===== src/rtl/counter_pkg.sv =====
// counter_pkg - shared types and helpers for the mode counter bank
//  dir_e      : counting direction encoding (DIR_DOWN=0, DIR_UP=1)
//  clamp_max  : returns min(val, max); used to bound load values
package counter_pkg;

    typedef enum logic {
        DIR_DOWN = 1'b0,
        DIR_UP   = 1'b1
    } dir_e;

    function automatic logic [31:0] clamp_max(input logic [31:0] val, input logic [31:0] max);
        return (val > max) ? max : val;
    endfunction

endpackage


===== src/rtl/counter_chan.sv =====
// counter_chan - one modulo/saturating counter channel with registered terminal pulse
//  clk, rst_n  : clock, synchronous active-low reset
//  en, dir     : count enable, direction (1 = up, 0 = down)
//  load        : synchronous load strobe, load_val clamped to MAX
//  count       : registered count
//  wrap        : registered 1-cycle terminal pulse, coincident with the new count
//  next_count  : combinational next-state count (lets the top register a coincident all-zero flag)
module counter_chan
    import counter_pkg::*;
#(
    parameter int W        = 10,
    parameter int MAX      = 2**(W-1)-1,
    parameter int SATURATE = 0
) (
    input  logic         clk,
    input  logic         rst_n,
    input  logic         en,
    input  logic         dir,
    input  logic         load,
    input  logic [W-1:0] load_val,
    output logic [W-1:0] count,
    output logic         wrap,
    output logic [W-1:0] next_count
);

    dir_e         cur_dir;
    logic [W-1:0] clamped;
    logic [W:0]   sum_up;
    logic [W:0]   sum_dn;
    logic         at_max;
    logic         at_zero;
    logic         next_wrap;

    assign cur_dir = dir_e'(dir);
    assign clamped = W'(clamp_max(32'(load_val), 32'(MAX)));

    // One extra bit: a carry past MAX or a borrow below zero marks the terminal case.
    assign sum_up  = {1'b0, count} + 1'b1;
    assign sum_dn  = {1'b0, count} - 1'b1;
    assign at_max  = (sum_up > (W+1)'(MAX));
    assign at_zero = sum_dn[W];

    always_comb begin
        next_count = count;
        next_wrap  = 1'b0;
        if (load) begin
            next_count = clamped;
        end else if (en) begin
            if (cur_dir == DIR_UP) begin
                if (at_max) begin
                    next_wrap  = 1'b1;
                    next_count = (SATURATE != 0) ? count : '0;
                end else begin
                    next_count = sum_up[W-1:0];
                end
            end else begin
                if (at_zero) begin
                    next_wrap  = 1'b1;
                    next_count = (SATURATE != 0) ? '0 : W'(MAX);
                end else begin
                    next_count = sum_dn[W-1:0];
                end
            end
        end
    end

    always_ff @(posedge clk) begin
        if (!rst_n) begin
            count <= '0;
            wrap  <= 1'b0;
        end else begin
            count <= next_count;
            wrap  <= next_wrap;
        end
    end

`ifdef FORMAL
    logic         prev_live;
    logic         prev_dir;
    logic         prev_load;
    logic [W-1:0] prev_count;

    always_ff @(posedge clk) begin
        prev_live  <= rst_n;
        prev_dir   <= dir;
        prev_load  <= load;
        prev_count <= count;
    end

    always_comb begin
        if (rst_n) begin
            a_range: assert (count <= W'(MAX));
            if (wrap && prev_dir && SATURATE == 0)
                a_wrapup: assert (count == '0);
            if (wrap && !prev_dir && SATURATE == 0)
                a_wrapdn: assert (count == W'(MAX));
            if (SATURATE != 0 && prev_live && !prev_load)
                a_sat: assert (!((prev_count == '0 && count == W'(MAX)) ||
                                 (prev_count == W'(MAX) && count == '0)));
        end
    end
`endif

endmodule


===== src/rtl/mode_counter_bank.sv =====
// mode_counter_bank - bank of NCH independent modulo/saturating counters
//  clk, rst_n : clock, synchronous active-low reset
//  en, dir    : per-channel enable and direction (1 = up)
//  load       : per-channel load strobe, load_val channel i at [i*W +: W]
//  count      : per-channel counts, channel i at [i*W +: W]
//  wrap       : per-channel registered terminal pulses
//  all_zero   : registered, high when every channel count is zero
module mode_counter_bank
    import counter_pkg::*;
#(
    parameter int W        = 10,
    parameter int NCH      = 4,
    parameter int MAX      = 2**(W-1)-1,
    parameter int SATURATE = 0
) (
    input  logic             clk,
    input  logic             rst_n,
    input  logic [NCH-1:0]   en,
    input  logic [NCH-1:0]   dir,
    input  logic [NCH-1:0]   load,
    input  logic [NCH*W-1:0] load_val,
    output logic [NCH*W-1:0] count,
    output logic [NCH-1:0]   wrap,
    output logic             all_zero
);

    logic [NCH*W-1:0] next_flat;

    for (genvar i = 0; i < NCH; i++) begin : gen_chan
        counter_chan #(
            .W        (W),
            .MAX      (MAX),
            .SATURATE (SATURATE)
        ) u_chan (
            .clk        (clk),
            .rst_n      (rst_n),
            .en         (en[i]),
            .dir        (dir[i]),
            .load       (load[i]),
            .load_val   (load_val[i*W +: W]),
            .count      (count[i*W +: W]),
            .wrap       (wrap[i]),
            .next_count (next_flat[i*W +: W])
        );
    end

    // Registered from next-state counts so the flag lines up with count.
    always_ff @(posedge clk) begin
        if (!rst_n) begin
            all_zero <= 1'b1;
        end else begin
            all_zero <= (next_flat == '0);
        end
    end

`ifdef FORMAL
    logic f_init_done = 1'b0;

    always_ff @(posedge clk) begin
        f_init_done <= 1'b1;
    end

    always_comb begin
        a_init: assume (!rst_n == !f_init_done);
        if (rst_n)
            a_zero: assert (all_zero == (count == '0));
    end
`endif

endmodule


===== config.mk =====
export PLATFORM = ihp-sg13g2
export DESIGN_NAME = mode_counter_bank
export DESIGN_NICKNAME = d
export VERILOG_FILES = /design/src/rtl/counter_pkg.sv /design/src/rtl/counter_chan.sv /design/src/rtl/mode_counter_bank.sv
export SDC_FILE = /design/constraint.sdc
export NUM_CORES = 1
export LEC_CHECK = 0
export ABC_AREA = 1
export BUFFER_PORTS_ARGS = -buffer_cell sg13g2_buf_4
export CORE_ASPECT_RATIO = 2
export CORE_MARGIN = 20
export CORE_UTILIZATION = 40
export CTS_CLUSTER_SIZE = 4
export DETAILED_ROUTE_END_ITERATION = 6
export GPL_TIMING_DRIVEN = 0
export SYNTH_ARGS = -nofsm -noshare
export SYNTH_HDL_FRONTEND = slang
export SYNTH_SLANG_ARGS = --single-unit

===== constraint.sdc =====
create_clock -name clk -period 2.9 [get_ports clk]
set_input_delay 0.435 -clock clk [delete_from_list [all_inputs] [get_ports clk]]
set_output_delay 0.435 -clock clk [all_outputs]
set_load 0.1 [all_outputs]

==> results.md, run 1 <==
Status:
- The run finished with clean final reports.

Route:
- The total DRC errors in the routed layout is 0.
- The total iterations of the first detailed-routing run is 4.
- After detailed routing, the average wire length per cell comes to 22.7 um.
- After the first detailed-routing iteration, the DRC count stood at 275.
- Summed over all layers, the routed wires come to 17.7 mm.
- The via density per instance is between 5 and 6.
- The routed layout has 4,356 vias.
- The detail route stage leaves a number of antenna-violating nets equal to 0.

Finish:
- The count of placed standard cells in the final layout, fillers left out is between 700 and 800.
- The final standard cell utilization of the core is 0.529.
- The share of cells above drive strength 1 is 0.169.
- The number of nets in the finished design is between 800 and 900.
- Leaving out fill and tap cells, the most frequent cell in the layout is sg13g2_nand2_1.
- The repair_antennas step left the layout with diodes totalling 0.
- The library cells used most frequently in the layout, excluding fill and tap cells, are sg13g2_nand2_1, sg13g2_buf_4, sg13g2_nor2_1, sg13g2_a21oi_1, sg13g2_inv_1.
- The area growth from synthesis to layout is 28.4%.
- After routing the design area is 8940 um2.

Floorplanning:
- The floorplan step defined a die boundary enclosing 30,200 um2.
- In this run the count of I/O pins placed on the die edge is 99.
- The initial core utilization is 0.412.
- The vertical die dimension is 227 um.
- In this run the core area contains 48 standard-cell rows.
- The total area inside the core boundary comes to 16,900 um2.
- Tap insertion was completed with 0 tapcells.
- The die is about 130 um wide.

Clock tree:
- The number of setup buffers added after CTS is 0.
- The depth of the CTS H-tree is 3.
- The tree is rooted in a sg13g2_buf_8.
- Clock tree synthesis inserted a total of 9 buffers.
- The clock reaches the later pin of the worst-skew pair after 0.18 ns.
- The number of clock sinks is 45.
- In this run the deepest clock path goes through 2 buffers.
- The clock-pin slew on the worst setup and hold paths is around 0.030 ns.
- The hold-fix buffer count after cts is 0.
- Once the clock tree was built, the resizer swapped 0 gates to a different size.
- The TritonCTS clock tree is done.

Placed design:
- The routability congestion estimate from global placement is between 0.5 and 0.6.
- The post-placement cell count is 770.
- After legalization and detailed placement, the total HPWL measured 15.1 mm.
- The count of input and output buffers is between 90 and 100.
- The cell area reported after detailed placement is roughly 8700 um2.

Pwr:
- The peak supply drop is 0.00167 V.
- The switching share of power is 0.294.
- In this run the power density over the cells is 204 nW/um2.
- The leakage power is 0.531 uW.
- The net switching power is ~530 uW.
- The share of total power in the clock network is 0.217.
- The portion of total power attributed to combinational logic is 0.278.
- The internal power of the cells totals between 1000 and 1500 uW.
- The share of total power dissipated in sequential elements is 0.504.

Global routing:
- The number of antenna violations at the first check in global routing is 0.
- For this run the aggregate overflow at the end of global routing stands at 0.
- Entering global routing, the biggest net connects 9 pins.
- The total global routing track utilization is 0.0823.
- The first global-routing pass estimated 27.5 mm of wire.
- The via count of the first global-routing pass is 4,246.

Synthesis:
- The share of the Yosys chip area taken by registers is 0.317.
- For this run, the number of Yosys warnings is 1.
- Counting distinct cell types in the post-synthesis netlist gives 29.
- After synthesis, the mean cell area works out to 11.2 um2.
- The number of instances in the synthesized netlist is between 600 and 700.
- The synthesized design contains 45 register bits.
- The post-synthesis instance area is 6960 um2.

STA:
- For the finished layout, the period the worst path requires is 1.85 ns.
- The number of failing setup endpoints in the final timing report is 0.
- The final worst clock skew is around 0.0056 ns.
- The hold violation count in the final report came to 0.
- Setup repair after global routing left no endpoint under its margin.
- The max-fanout violation count is 0.
- The final sum of negative setup slack is 0 ns.
- The actual slew at the worst max-slew pin is 0.371 ns.
- The number of slew-limit violations in the final report is 0.
- The maximum clock frequency is between 0.5 and 0.6 GHz.
- The ratio of final minimum period to clock period is 0.637.
- The max-slew headroom at the worst pin is 0.852.

Worst setup path:
- The cell type with the highest occurrence count on the critical path is sg13g2_nand2_1.
- The endpoint required time on the critical path is 2.96 ns.
- The peak fanout along the critical path is 8.
- The worst setup path is captured at a flip-flop.
- The signal arrival time at the worst endpoint is ~1.9 ns.
- The critical path launch point type is an input pin.
- The largest stage delay on the critical path is 0.19 ns.
- The type of the worst setup path is input pin to flip-flop.
- For this design, the slowest cell found on the critical path is sg13g2_buf_1.
- The critical path goes through buf_2, buf_1, inv_2, nor3_1, nand2b_1, nand2_1, nand2_1, nand2_1, nand2_1, nand2_1, nand2_1, nand2_1, nand2_1, nor2_1, nand2_1, nor2_2, nand2_1, nor2_2, nand2_2, nand2_2.

Job:
- The max-cap check violation count is 0.

Min path:
- The worst hold path class is flip-flop to flip-flop.
-- logic make-up (layout without fill, tap and decap cells) --
group / count (synthesis) / in the layout / share of synthesized area
simple gates: 357 / 357 / 0.418
compound gates: 105 / 105 / 0.138
buf+inv: 92 / 210 / 0.0839
flops: 45 / 45 / 0.317
xor+xnor: 20 / 20 / 0.0417
other cells: 1 / 45 / 0.00104
-- metrics by stage --
stage	total power [uW]	setup slack (ns)	hold slack, ns
CTS	1840	1.08	0.427
global route	1900	0.872	0.448
global placement	1420	1.04	0.405
detailed placement	1430	0.887	0.416
floorplan	1270	1.07	0.563
finish	1820	1.05	0.414
-- critical path: cells and delay by family --
family	cells	cell delay, ns
buffers and inverters	3	0.39
AND/OR/NAND/NOR	17	1.08
-- final timing paths --
check / from / to / slack [ns] / cells after the start
hold / removal: gen_chan[0].u_chan.count[9] / gen_chan[0].u_chan.wrap / 0.41 / 3
hold reg to reg: gen_chan[0].u_chan.count[9] / gen_chan[0].u_chan.wrap / 0.41 / 3
setup / recovery: dir[2] / all_zero / 1.05 / 20
setup reg to reg: gen_chan[1].u_chan.count[0] / all_zero / 1.07 / 14
-- final cells by class --
cell class / instances / area (um2)
fillers: 1085 / 7950
multi-input cells: 482 / 4170
flip-flops and latches: 45 / 2200
repair buffers: 106 / 1430
inverters: 61 / 337
tie cells: 45 / 327
plain buffers: 31 / 247
clock buffers: 9 / 212
clock inverters: 3 / 16.3
-- cells in the mapped netlist (all sizes together) --
master / count / area (um2)
or2: 2 / 18.1
inv: 61 / 337
a21oi: 76 / 695
nand2b: 23 / 209
a22oi: 1 / 10.8
a21o: 1 / 12.7
dfrbpq: 45 / 2200
nor3: 16 / 174
nor4: 3 / 32.7
nand2: 150 / 1110
xnor2: 18 / 261
tiehi: 1 / 7.26
nand4: 13 / 142
o21ai: 27 / 245
nand3: 40 / 363
nor2b: 7 / 67.1
nand3b: 1 / 12.7
xor2: 2 / 29.0
nor2: 93 / 700
and2: 9 / 81.6
buf: 31 / 247
-- power groups by stage --
stage	Combinational [uW]	Sequential, uW	Clock, uW
2_1_floorplan	216	1060	0
5_1_grt	547	922	436
3_5_place_dp	504	925	0
3_3_place_gp	491	925	0
6_report	506	919	396
4_1_cts	505	918	412
-- flip-flops by register name (all words and copies together), names as in the netlist --
signal,count
all_zero,1
gen_chan.u_chan.count,40
gen_chan.u_chan.wrap,4
-- per-layer routing --
| layer | vias to the layer above | wire length, um | global-route usage |
|---|---|---|---|
| Metal1 | 2304 | - | - |
| Metal2 | 1918 | 10100 | 0.233 |
| Metal3 | 132 | 6930 | 0.109 |
| Metal4 | 2 | 697 | 0.00281 |
| Metal5 | - | 2 | 0 |
Note: power is estimated with default switching activity, not from simulation.
==> inputs of run 2 (changes only) <==
Clock period 2.9 ns to 1.8 ns, I/O delays scaled along.
==> run 2 against run 1 <==
  * Highest routed layer is now Metal4
  * Critical path type is now flip-flop to flip-flop
  * Clock skew increased by 0.0019 ns
  * Setup slack worse by 0.96 ns
  * Combinational power up 64%
  * Critical path depth fell by 6
  * Worst hold slack worse by 0.095 ns
  * Final cell count up 3.1%
  * Sequential share of layout area shrank 0.59 points
  * Non-clock buffer count up 20
==> results.md, run 2 (same netlist as run 1, synthesis figures left out) <==
STA:
- Dividing the final minimum period by the clock period gives 0.945.
- The max-slew headroom at the worst pin is 0.858 (+0.00621).
- The final sum of negative setup slack is 0 ns (unchanged).
- The hold violation count in the final report is 0 (unchanged).
- The final worst clock skew is 0.00751 ns (+0.00194 ns).
- The maximum clock frequency is 0.588 GHz.
- The actual slew at the worst max-slew pin is 0.356 ns (-0.0156 ns).
- The number of failing setup endpoints in the final timing report is 0 (unchanged).
- The clock period minus final worst setup slack is 1.70 ns.
- The number of slew-limit violations in the final report came to 0 (unchanged).
- The max-fanout violation count is 0 (unchanged).

Route:
- The total DRC errors in the routed layout came to 0 (unchanged).
- The final antenna-violating net count is 0 (unchanged).
- The length of routed wiring on Metal2 is 10.1 mm (-0.39%).
- The total iterations of the first detailed-routing run came to 4 (unchanged).
- The detailed-route wire length per cell was 22.1 um (-2.3%).
- The final routed wirelength across all metal layers is 17.8 mm (+0.67%).
- The routed via count is 4,531 (+4.0%).
- The amount of wire on Metal3 after detailed routing came to 6.96 mm (+0.42%).
- The number of DRC violations after detailed-routing iteration 0 is 283 (+2.9%).
- The routed wire length on Metal4 is 829 um (+19%).
- The via density per instance is 5.62 (+0.92%).

Clock tree:
- The clock-pin slew on the worst setup and hold paths is 0.03 ns (about the same).
- The hold-fix buffer count after cts is 0 (unchanged).
- The maximum buffer depth of the clock tree was 2 (unchanged).
- The TritonCTS buffer count is 9 (unchanged).
- The clock latency on the worst-skew pair is 0.18 ns (about the same).
- The TritonCTS clock tree is done.
- The depth of the CTS H-tree is 3 (unchanged).
- The number of clock sinks came to 45 (unchanged).
- The buffer type at the clock tree root is sg13g2_buf_8.

Worst setup path:
- The worst register-to-register path ends at all_zero.
- The peak fanout along the critical path came to 7 (-1).
- The endpoint class of the critical path is a flip-flop.
- The endpoint required time on the critical path is 1.86 ns (-1.10 ns).
- The critical path goes through nand2_2, nor3_2, nand3_1, nor2_2, nand3_1, nand2_2, o21ai_1, a21oi_1, nand2_1, nor2_2, nand2_1, nor2_2, nand2_2, nand2_2.
- The signal arrival time at the worst endpoint was 1.76 ns (-0.15 ns).
- The cell type with the highest occurrence count on the critical path is sg13g2_nand2_2.
- The reg-to-reg setup timing slack is 0.1 ns (-0.97 ns).
- The largest stage delay on the critical path is 0.23 ns (+0.04 ns).
- The critical path launch point type is a flip-flop.
- The worst register-to-register path begins at gen_chan[1].u_chan.count[0].
- The logic depth of the worst register-to-register path is 14 (unchanged).
- The buffer and inverter count on the worst path is 0 (-3).
- The slowest stage of the critical path belongs to the cell sg13g2_dfrbpq_2.
- The worst setup path is of the flip-flop to flip-flop kind.
- On the critical path the largest part of the delay comes from simple AND/OR/NAND/NOR gates.

Global routing:
- The number of antenna violations at the first check in global routing is 0 (unchanged).
- The wire length of the first global-routing pass is 26.9 mm (-2.3%).
- The maximum number of pins on one net before global-route repair is 9 (unchanged).
- The total global routing track utilization is 0.0801 (-0.00219).
- The global routing's busiest layer is Metal2.
- The via count of the first global-routing pass is 4,123 (-2.9%).
- The Metal3 global-route usage came to 0.107 (-0.00260).
- The Metal4 track utilization from global routing is 0.000468 (-0.00234).
- The remaining global-route overflow is 0 (unchanged).
- The global routing Metal2 resource utilization is 0.229 (-0.00437).

Finish:
- The largest registers in the layout are gen_chan.u_chan.count: 40 flops, gen_chan.u_chan.wrap: 4 flops, all_zero: 1 flops.
- The number of nets in the finished design was 855 (+2.4%).
- The most common cell after layout, fill and taps aside is sg13g2_nand2_1.
- Leaving out fill and tap cells, the most frequent cells in the layout are sg13g2_nand2_1, sg13g2_buf_4, sg13g2_nor2_1, sg13g2_a21oi_1, sg13g2_inv_1.
- The number of inserted diodes is 0 (unchanged).
- The share of cells above drive strength 1 is 0.186 (+0.0173).
- The number of flip-flops in the largest register is 40 (unchanged).
- The top register by number of flip-flops is gen_chan.u_chan.count.
- The count of placed standard cells in the final layout, fillers left out is 806 (+3.1%).
- The post-synthesis to final-layout area growth is 31.9%.

Placed design:
- The HPWL reported at the end of detailed placement came to 14.7 mm (-2.7%).
- The routability congestion estimate from global placement is 0.552 (+0.42%).
- The count of input and output buffers is 91 (unchanged).
- The post-placement cell count was 770 (unchanged).

Floorplanning:
- The vertical die dimension is 227 um (unchanged).
- The number of top-level pins is 99 (unchanged).
- The horizontal die dimension came to 133 um (unchanged).
- The total core area is 16,900 um2 (unchanged).
- The well tap count is 0 (unchanged).
- The initial core utilization is 0.412 (unchanged).
- The overall die area is 30,200 um2 (unchanged).
- The number of rows in the core area is 48 (unchanged).

Job:
- The max-cap check violation count is 0 (unchanged).

Pwr:
- The leakage power came to 0.522 uW (-1.7%).
- The peak supply drop came to 0.00299 V (+80%).
- The power density relative to cell area is 326 nW/um2 (+60%).

Min path:
- The worst hold path cell count is 4 (+1).
- The worst hold endpoint is gen_chan[0].u_chan.count[9].
- The origin of the worst min-delay path is load[0].
- The tightest min-delay check is of the input pin to flip-flop type.

Status:
- The run finished with clean final reports.
-- run 2: cell types whose count changed in the layout (fill, tap and decap cells not counted), sizes merged --
cell and change:
buf +24
-- run 2: area by class of cell --
type	instances	area, um2
tie	45	327
buffer	31	247
clock inverter	3	16.3
sequential	45	2210
timing repair buffer	126	1580
clock buffer	13	241
multi-input combinational	482	4230
inverter	61	337
fill	1046	7710
-- run 2: metrics by stage --
stage               hold slack (ns)  power [uW]  setup WS, ns  utilization  instance area (um2)
global route                  0.308        3120       -0.0207        0.543                 9180
detailed placement            0.421        2300       -0.0343        0.516                 8720
finish                        0.319        2990        0.0983        0.543                 9180
floorplan                     0.398        2050        0.0164            -                 7290
CTS                           0.309        2990        0.0660        0.531                 8970
global placement              0.405        2280        0.0767        0.509                 8610
-- run 2: what timing repair did --
item                                   CTS  global route
setup buffers                            0            20
resized for setup                        0            16
setup endpoints to repair                0             1
endpoints found under the hold margin    0             0
-- run 2: how the worst max path moves through the flow --
stage,start,end,slack [ns],cells past startpoint
2_1_floorplan,gen_chan[1].u_chan.count[3],all_zero,0.02,13
3_3_place_gp,gen_chan[0].u_chan.count[0],all_zero,0.08,14
3_5_place_dp,dir[2],all_zero,-0.03,20
4_1_cts,gen_chan[0].u_chan.count[2],all_zero,0.07,15
5_1_grt,gen_chan[0].u_chan.count[2],all_zero,-0.02,18
6_report,gen_chan[1].u_chan.count[0],all_zero,0.1,14
-- run 2: worst min-delay path: cells and delay by family --
kind / cells / cell delay (ns)
simple gates: 3 / 0.12
buf+inv: 1 / 0.07
-- run 2: power by group --
group / internal [uW] / switching [uW]
registers: 1430 / 54.3
clock network: 398 / 279
logic: 282 / 550
-- run 2: layer usage --
metal,vias to the layer above,part of all wire
Metal1,2353,-
Metal2,2018,0.56
Metal3,160,0.39
Metal4,0,0.046
Metal5,-,0
==> inputs of run 3 (changes only) <==
Settings changed: SETUP_SLACK_MARGIN from default to 0.4.
==> run 3 against run 2 <==
  * Total power up 3.1%
  * Sequential power about the same
  * Via count grew 2.9%
  * Die area is the same
  * Count of clock-buffer cells in the layout did not move
  * Wire length increased by 5.5%
  * Flip-flop and latch count stayed put
  * Worst hold slack better by 0.015 ns
  * Register-to-register slack better by 0.14 ns
  * Utilization up 4.0 points
  * Combinational power rose by 8.7%
  * Critical endpoint unchanged
  * Largest cell class unchanged
==> results.md, run 3 (same netlist as run 1, synthesis figures left out) <==
Global routing:
- The total global routing track utilization was 0.0860 (+0.00591).
- The via count of the first global-routing pass is 4,506 (+9.3%).
- The wire length of the first global-routing pass came to 28.9 mm (+7.5%).
- The maximum number of pins on one net before global-route repair is 9 (unchanged).
- The number of antenna violations at the first check in global routing is 0 (unchanged).
- The remaining global-route overflow is 0 (unchanged).

Finish:
- The top register by number of flip-flops is gen_chan.u_chan.count.
- Leaving out fill and tap cells, the most frequent cell in the layout is sg13g2_nand2_1.
- The number of inserted diodes is 0 (unchanged).
- The area taken by multi-input logic gates is 4430 um2 (+4.8%).
- The total of fill cells in the finished design was 1,004 (-4.0%).
- In the layout the commonest cells are sg13g2_nand2_1, sg13g2_buf_1, sg13g2_buf_4, sg13g2_nor2_1, sg13g2_a21oi_1.
- The flip-flop and latch area is 2250 um2 (+1.8%).
- The number of flip-flops in the largest register is 40 (unchanged).
- From synthesis to final layout, the design area changed by 41.5%.
- The share of cells above drive strength 1 is 0.263 (+0.0765).
- The number of nets in the finished design is 902 (+5.5%).
- In the final layout, the registers with the most flip-flops are gen_chan.u_chan.count: 40 flops, gen_chan.u_chan.wrap: 4 flops, all_zero: 1 flops.
- The final standard cell utilization of the core was 0.583 (+0.0397).

Worst setup path:
- The endpoint class of the critical path is a flip-flop.
- The reg-to-reg setup timing slack is 0.24 ns (+0.14 ns).
- The signal arrival time at the worst endpoint is 1.62 ns (-0.14 ns).
- The peak fanout along the critical path was 3 (-4).
- The signal on the critical path passes through buf_8, nor2_2, nand2_2, nor2_2, nand4_1, nand2_1, buf_1, buf_1, buf_1, nand2_1, nand2_1, nand2_1, nand2_1, nand2_2, nand2_1, nor2_2, nand2_2, nor2_2, nand2_2, nand2_2.
- The critical path launch point type is a flip-flop.
- By instance count, the cell type seen most on the critical path is sg13g2_nand2_1.
- The terminus of the critical flop-to-flop path is all_zero.
- The endpoint required time on the critical path is 1.86 ns (about the same).
- The type of the worst setup path is flip-flop to flip-flop.
- For this design, the slowest cell found on the critical path is sg13g2_dfrbpq_2.
- The startpoint identified for the worst register-to-register timing path is gen_chan[0].u_chan.count[2].
- The largest stage delay on the critical path came to 0.19 ns (-0.04 ns).
- The last element of the critical path is all_zero.
- Tracing the worst setup path back leads to its startpoint at gen_chan[0].u_chan.count[2].
- The logic depth of the worst register-to-register path is 20 (+6).

Floorplanning:
- The total core area is 16,900 um2 (unchanged).
- The vertical die dimension came to 227 um (unchanged).
- The number of rows in the core area is 48 (unchanged).
- The number of top-level pins is 99 (unchanged).
- The horizontal die dimension is 133 um (unchanged).
- The initial core utilization is 0.412 (unchanged).
- The well tap count was 0 (unchanged).
- The overall die area came to 30,200 um2 (unchanged).

Route:
- The final antenna-violating net count is 0 (unchanged).
- The routed via count came to 4,663 (+2.9%).
- The final routed wirelength across all metal layers was 18.8 mm (+5.5%).
- The total iterations of the first detailed-routing run is 4 (unchanged).
- The total DRC errors in the routed layout is 0 (unchanged).
- The detailed-route wire length per cell came to 22.1 um (-0.36%).
- The number of DRC violations after detailed-routing iteration 0 is 316 (+12%).
- The via density per instance is 5.47 (-2.8%).

Pwr:
- The peak supply drop is 0.00327 V (+9.4%).
- The portion of total power attributed to combinational logic is 0.293 (+0.015).
- The share of total power in the clock network is 0.222 (-0.004).
- The leakage power came to 0.492 uW (-5.8%).
- The share of total power in sequential cells came to 0.485 (-0.010).
- The switching share of power is 0.299 (+0.00317).
- The net switching power is 921 uW (+4.2%).
- The internal power of the cells is 2160 uW (+2.6%).
- The power density relative to cell area is 313 nW/um2 (-3.9%).

Placed design:
- The count of input and output buffers is 91 (unchanged).
- The HPWL reported at the end of detailed placement is 15.0 mm (+1.9%).
- The routability congestion estimate from global placement is 0.542 (-1.7%).

STA:
- The max-fanout violation count came to 0 (unchanged).
- Setup repair after global routing could not meet its margin everywhere.
- The worst hold slack after final layout is 0.333 ns (+0.0146 ns).
- The max-slew headroom at the worst pin is 0.852 (-0.00622).
- The maximum clock frequency is 0.640 GHz (+8.9%).
- The final sum of negative setup slack is 0 ns (unchanged).
- The clock period minus final worst setup slack is 1.56 ns (-0.139 ns).
- The final worst clock skew is 0.00604 ns (-0.00147 ns).
- The hold violation count in the final report is 0 (unchanged).
- The actual slew at the worst max-slew pin is 0.371 ns (+0.0156 ns).
- The ratio of final minimum period to clock period is 0.868 (-0.0774).
- The number of failing setup endpoints in the final timing report is 0 (unchanged).
- The number of slew-limit violations in the final report was 0 (unchanged).

Clock tree:
- The hold-fix buffer count after cts is 0 (unchanged).
- The clock-pin slew on the worst setup and hold paths is 0.03 ns (about the same).
- The maximum buffer depth of the clock tree is 2 (unchanged).
- The depth of the CTS H-tree is 3 (unchanged).
- The TritonCTS buffer count is 9 (unchanged).
- The clock latency on the worst-skew pair is 0.18 ns (about the same).
- The buffer type at the clock tree root is sg13g2_buf_8.
- The number of clock sinks came to 45 (unchanged).
- TritonCTS built the clock tree.

Job:
- The max-cap check violation count was 0 (unchanged).

Min path:
- The origin of the worst min-delay path is load_val[5].
- The path class of the tightest hold or removal check is input pin to flip-flop.

Status:
- The flow ran to the end, and the final reports show no timing, DRC or antenna violations.
## run 3: changes by cell type in the layout (fill, tap and decap cells not counted), moves of 2 or more
cell and delta:
sg13g2_inv_4 +2, sg13g2_nor3_1 -3, sg13g2_dfrbpq_1 -22, sg13g2_nand2_1 -23
sg13g2_inv_2 -2, sg13g2_nor2_1 -13, sg13g2_buf_1 +42, sg13g2_nand2_2 +23
sg13g2_nor2_2 +13, sg13g2_a21oi_1 -7, sg13g2_a21oi_2 +7, sg13g2_dfrbpq_2 +22
sg13g2_nor3_2 +3, sg13g2_buf_8 +5
## run 3: routing by layer
| layer | track usage | vias to the layer above | wire, um |
|---|---|---|---|
| Metal5 | 0 | - | 0 |
| Metal4 | 0.00499 | 0 | 1320 |
| Metal3 | 0.114 | 190 | 7200 |
| Metal2 | 0.242 | 2029 | 10300 |
| Metal1 | - | 2444 | - |
## run 3: worst min path at each step
stage	endpoint	slack, ns	cells past startpoint
2_1_floorplan	gen_chan[0].u_chan.count[9]	0.40	3
6_report	gen_chan[0].u_chan.count[5]	0.33	4
3_3_place_gp	gen_chan[0].u_chan.wrap	0.40	3
5_1_grt	gen_chan[0].u_chan.count[6]	0.33	4
4_1_cts	gen_chan[0].u_chan.count[9]	0.32	4
3_5_place_dp	gen_chan[0].u_chan.wrap	0.40	3
## run 3: repair_timing
item / in CTS / in global routing
setup endpoints to repair: 1 / 7
pin swaps: 35 / 33
hold endpoints to repair: 0 / 0
setup buffers: 57 / 10
resized for setup: 48 / 28
## run 3: power by group through the flow
| stage | Sequential, uW | Clock [uW] | Combinational (uW) |
|---|---|---|---|
| final | 1500 | 684 | 904 |
| after global routing | 1500 | 738 | 978 |
| after CTS | 1490 | 702 | 876 |
| after detailed placement | 1510 | 0 | 812 |
| after global placement | 1500 | 0 | 792 |
| after floorplan | 1720 | 0 | 347 |
## run 3: metrics by stage
step | setup WS [ns] | total power, uW | std cells | cell area [um2]
2_1_floorplan | 0.187 | 2060 | 664 | 7330
3_3_place_gp | 0.0826 | 2300 | 755 | 8650
3_5_place_dp | -0.0457 | 2320 | 770 | 8760
4_1_cts | 0.270 | 3070 | 843 | 9650
5_1_grt | 0.125 | 3220 | 853 | 9850
6_report | 0.238 | 3080 | 853 | 9850
## run 3: cell type report
class,instances,area share
clock inverter,3,0.00166
clock buffer,13,0.0245
multi-input combinational,482,0.449
inverter,61,0.0350
sequential,45,0.228
timing repair buffer,173,0.196
buffer,31,0.0320
tie,45,0.0331
## run 3: worst max-delay path, delay by kind of cell (launching register included)
| family | cells | cell delay [ns] |
|---|---|---|
| buf+inv | 4 | 0.28 |
| simple gates | 16 | 0.97 |
| flops | 1 | 0.19 |
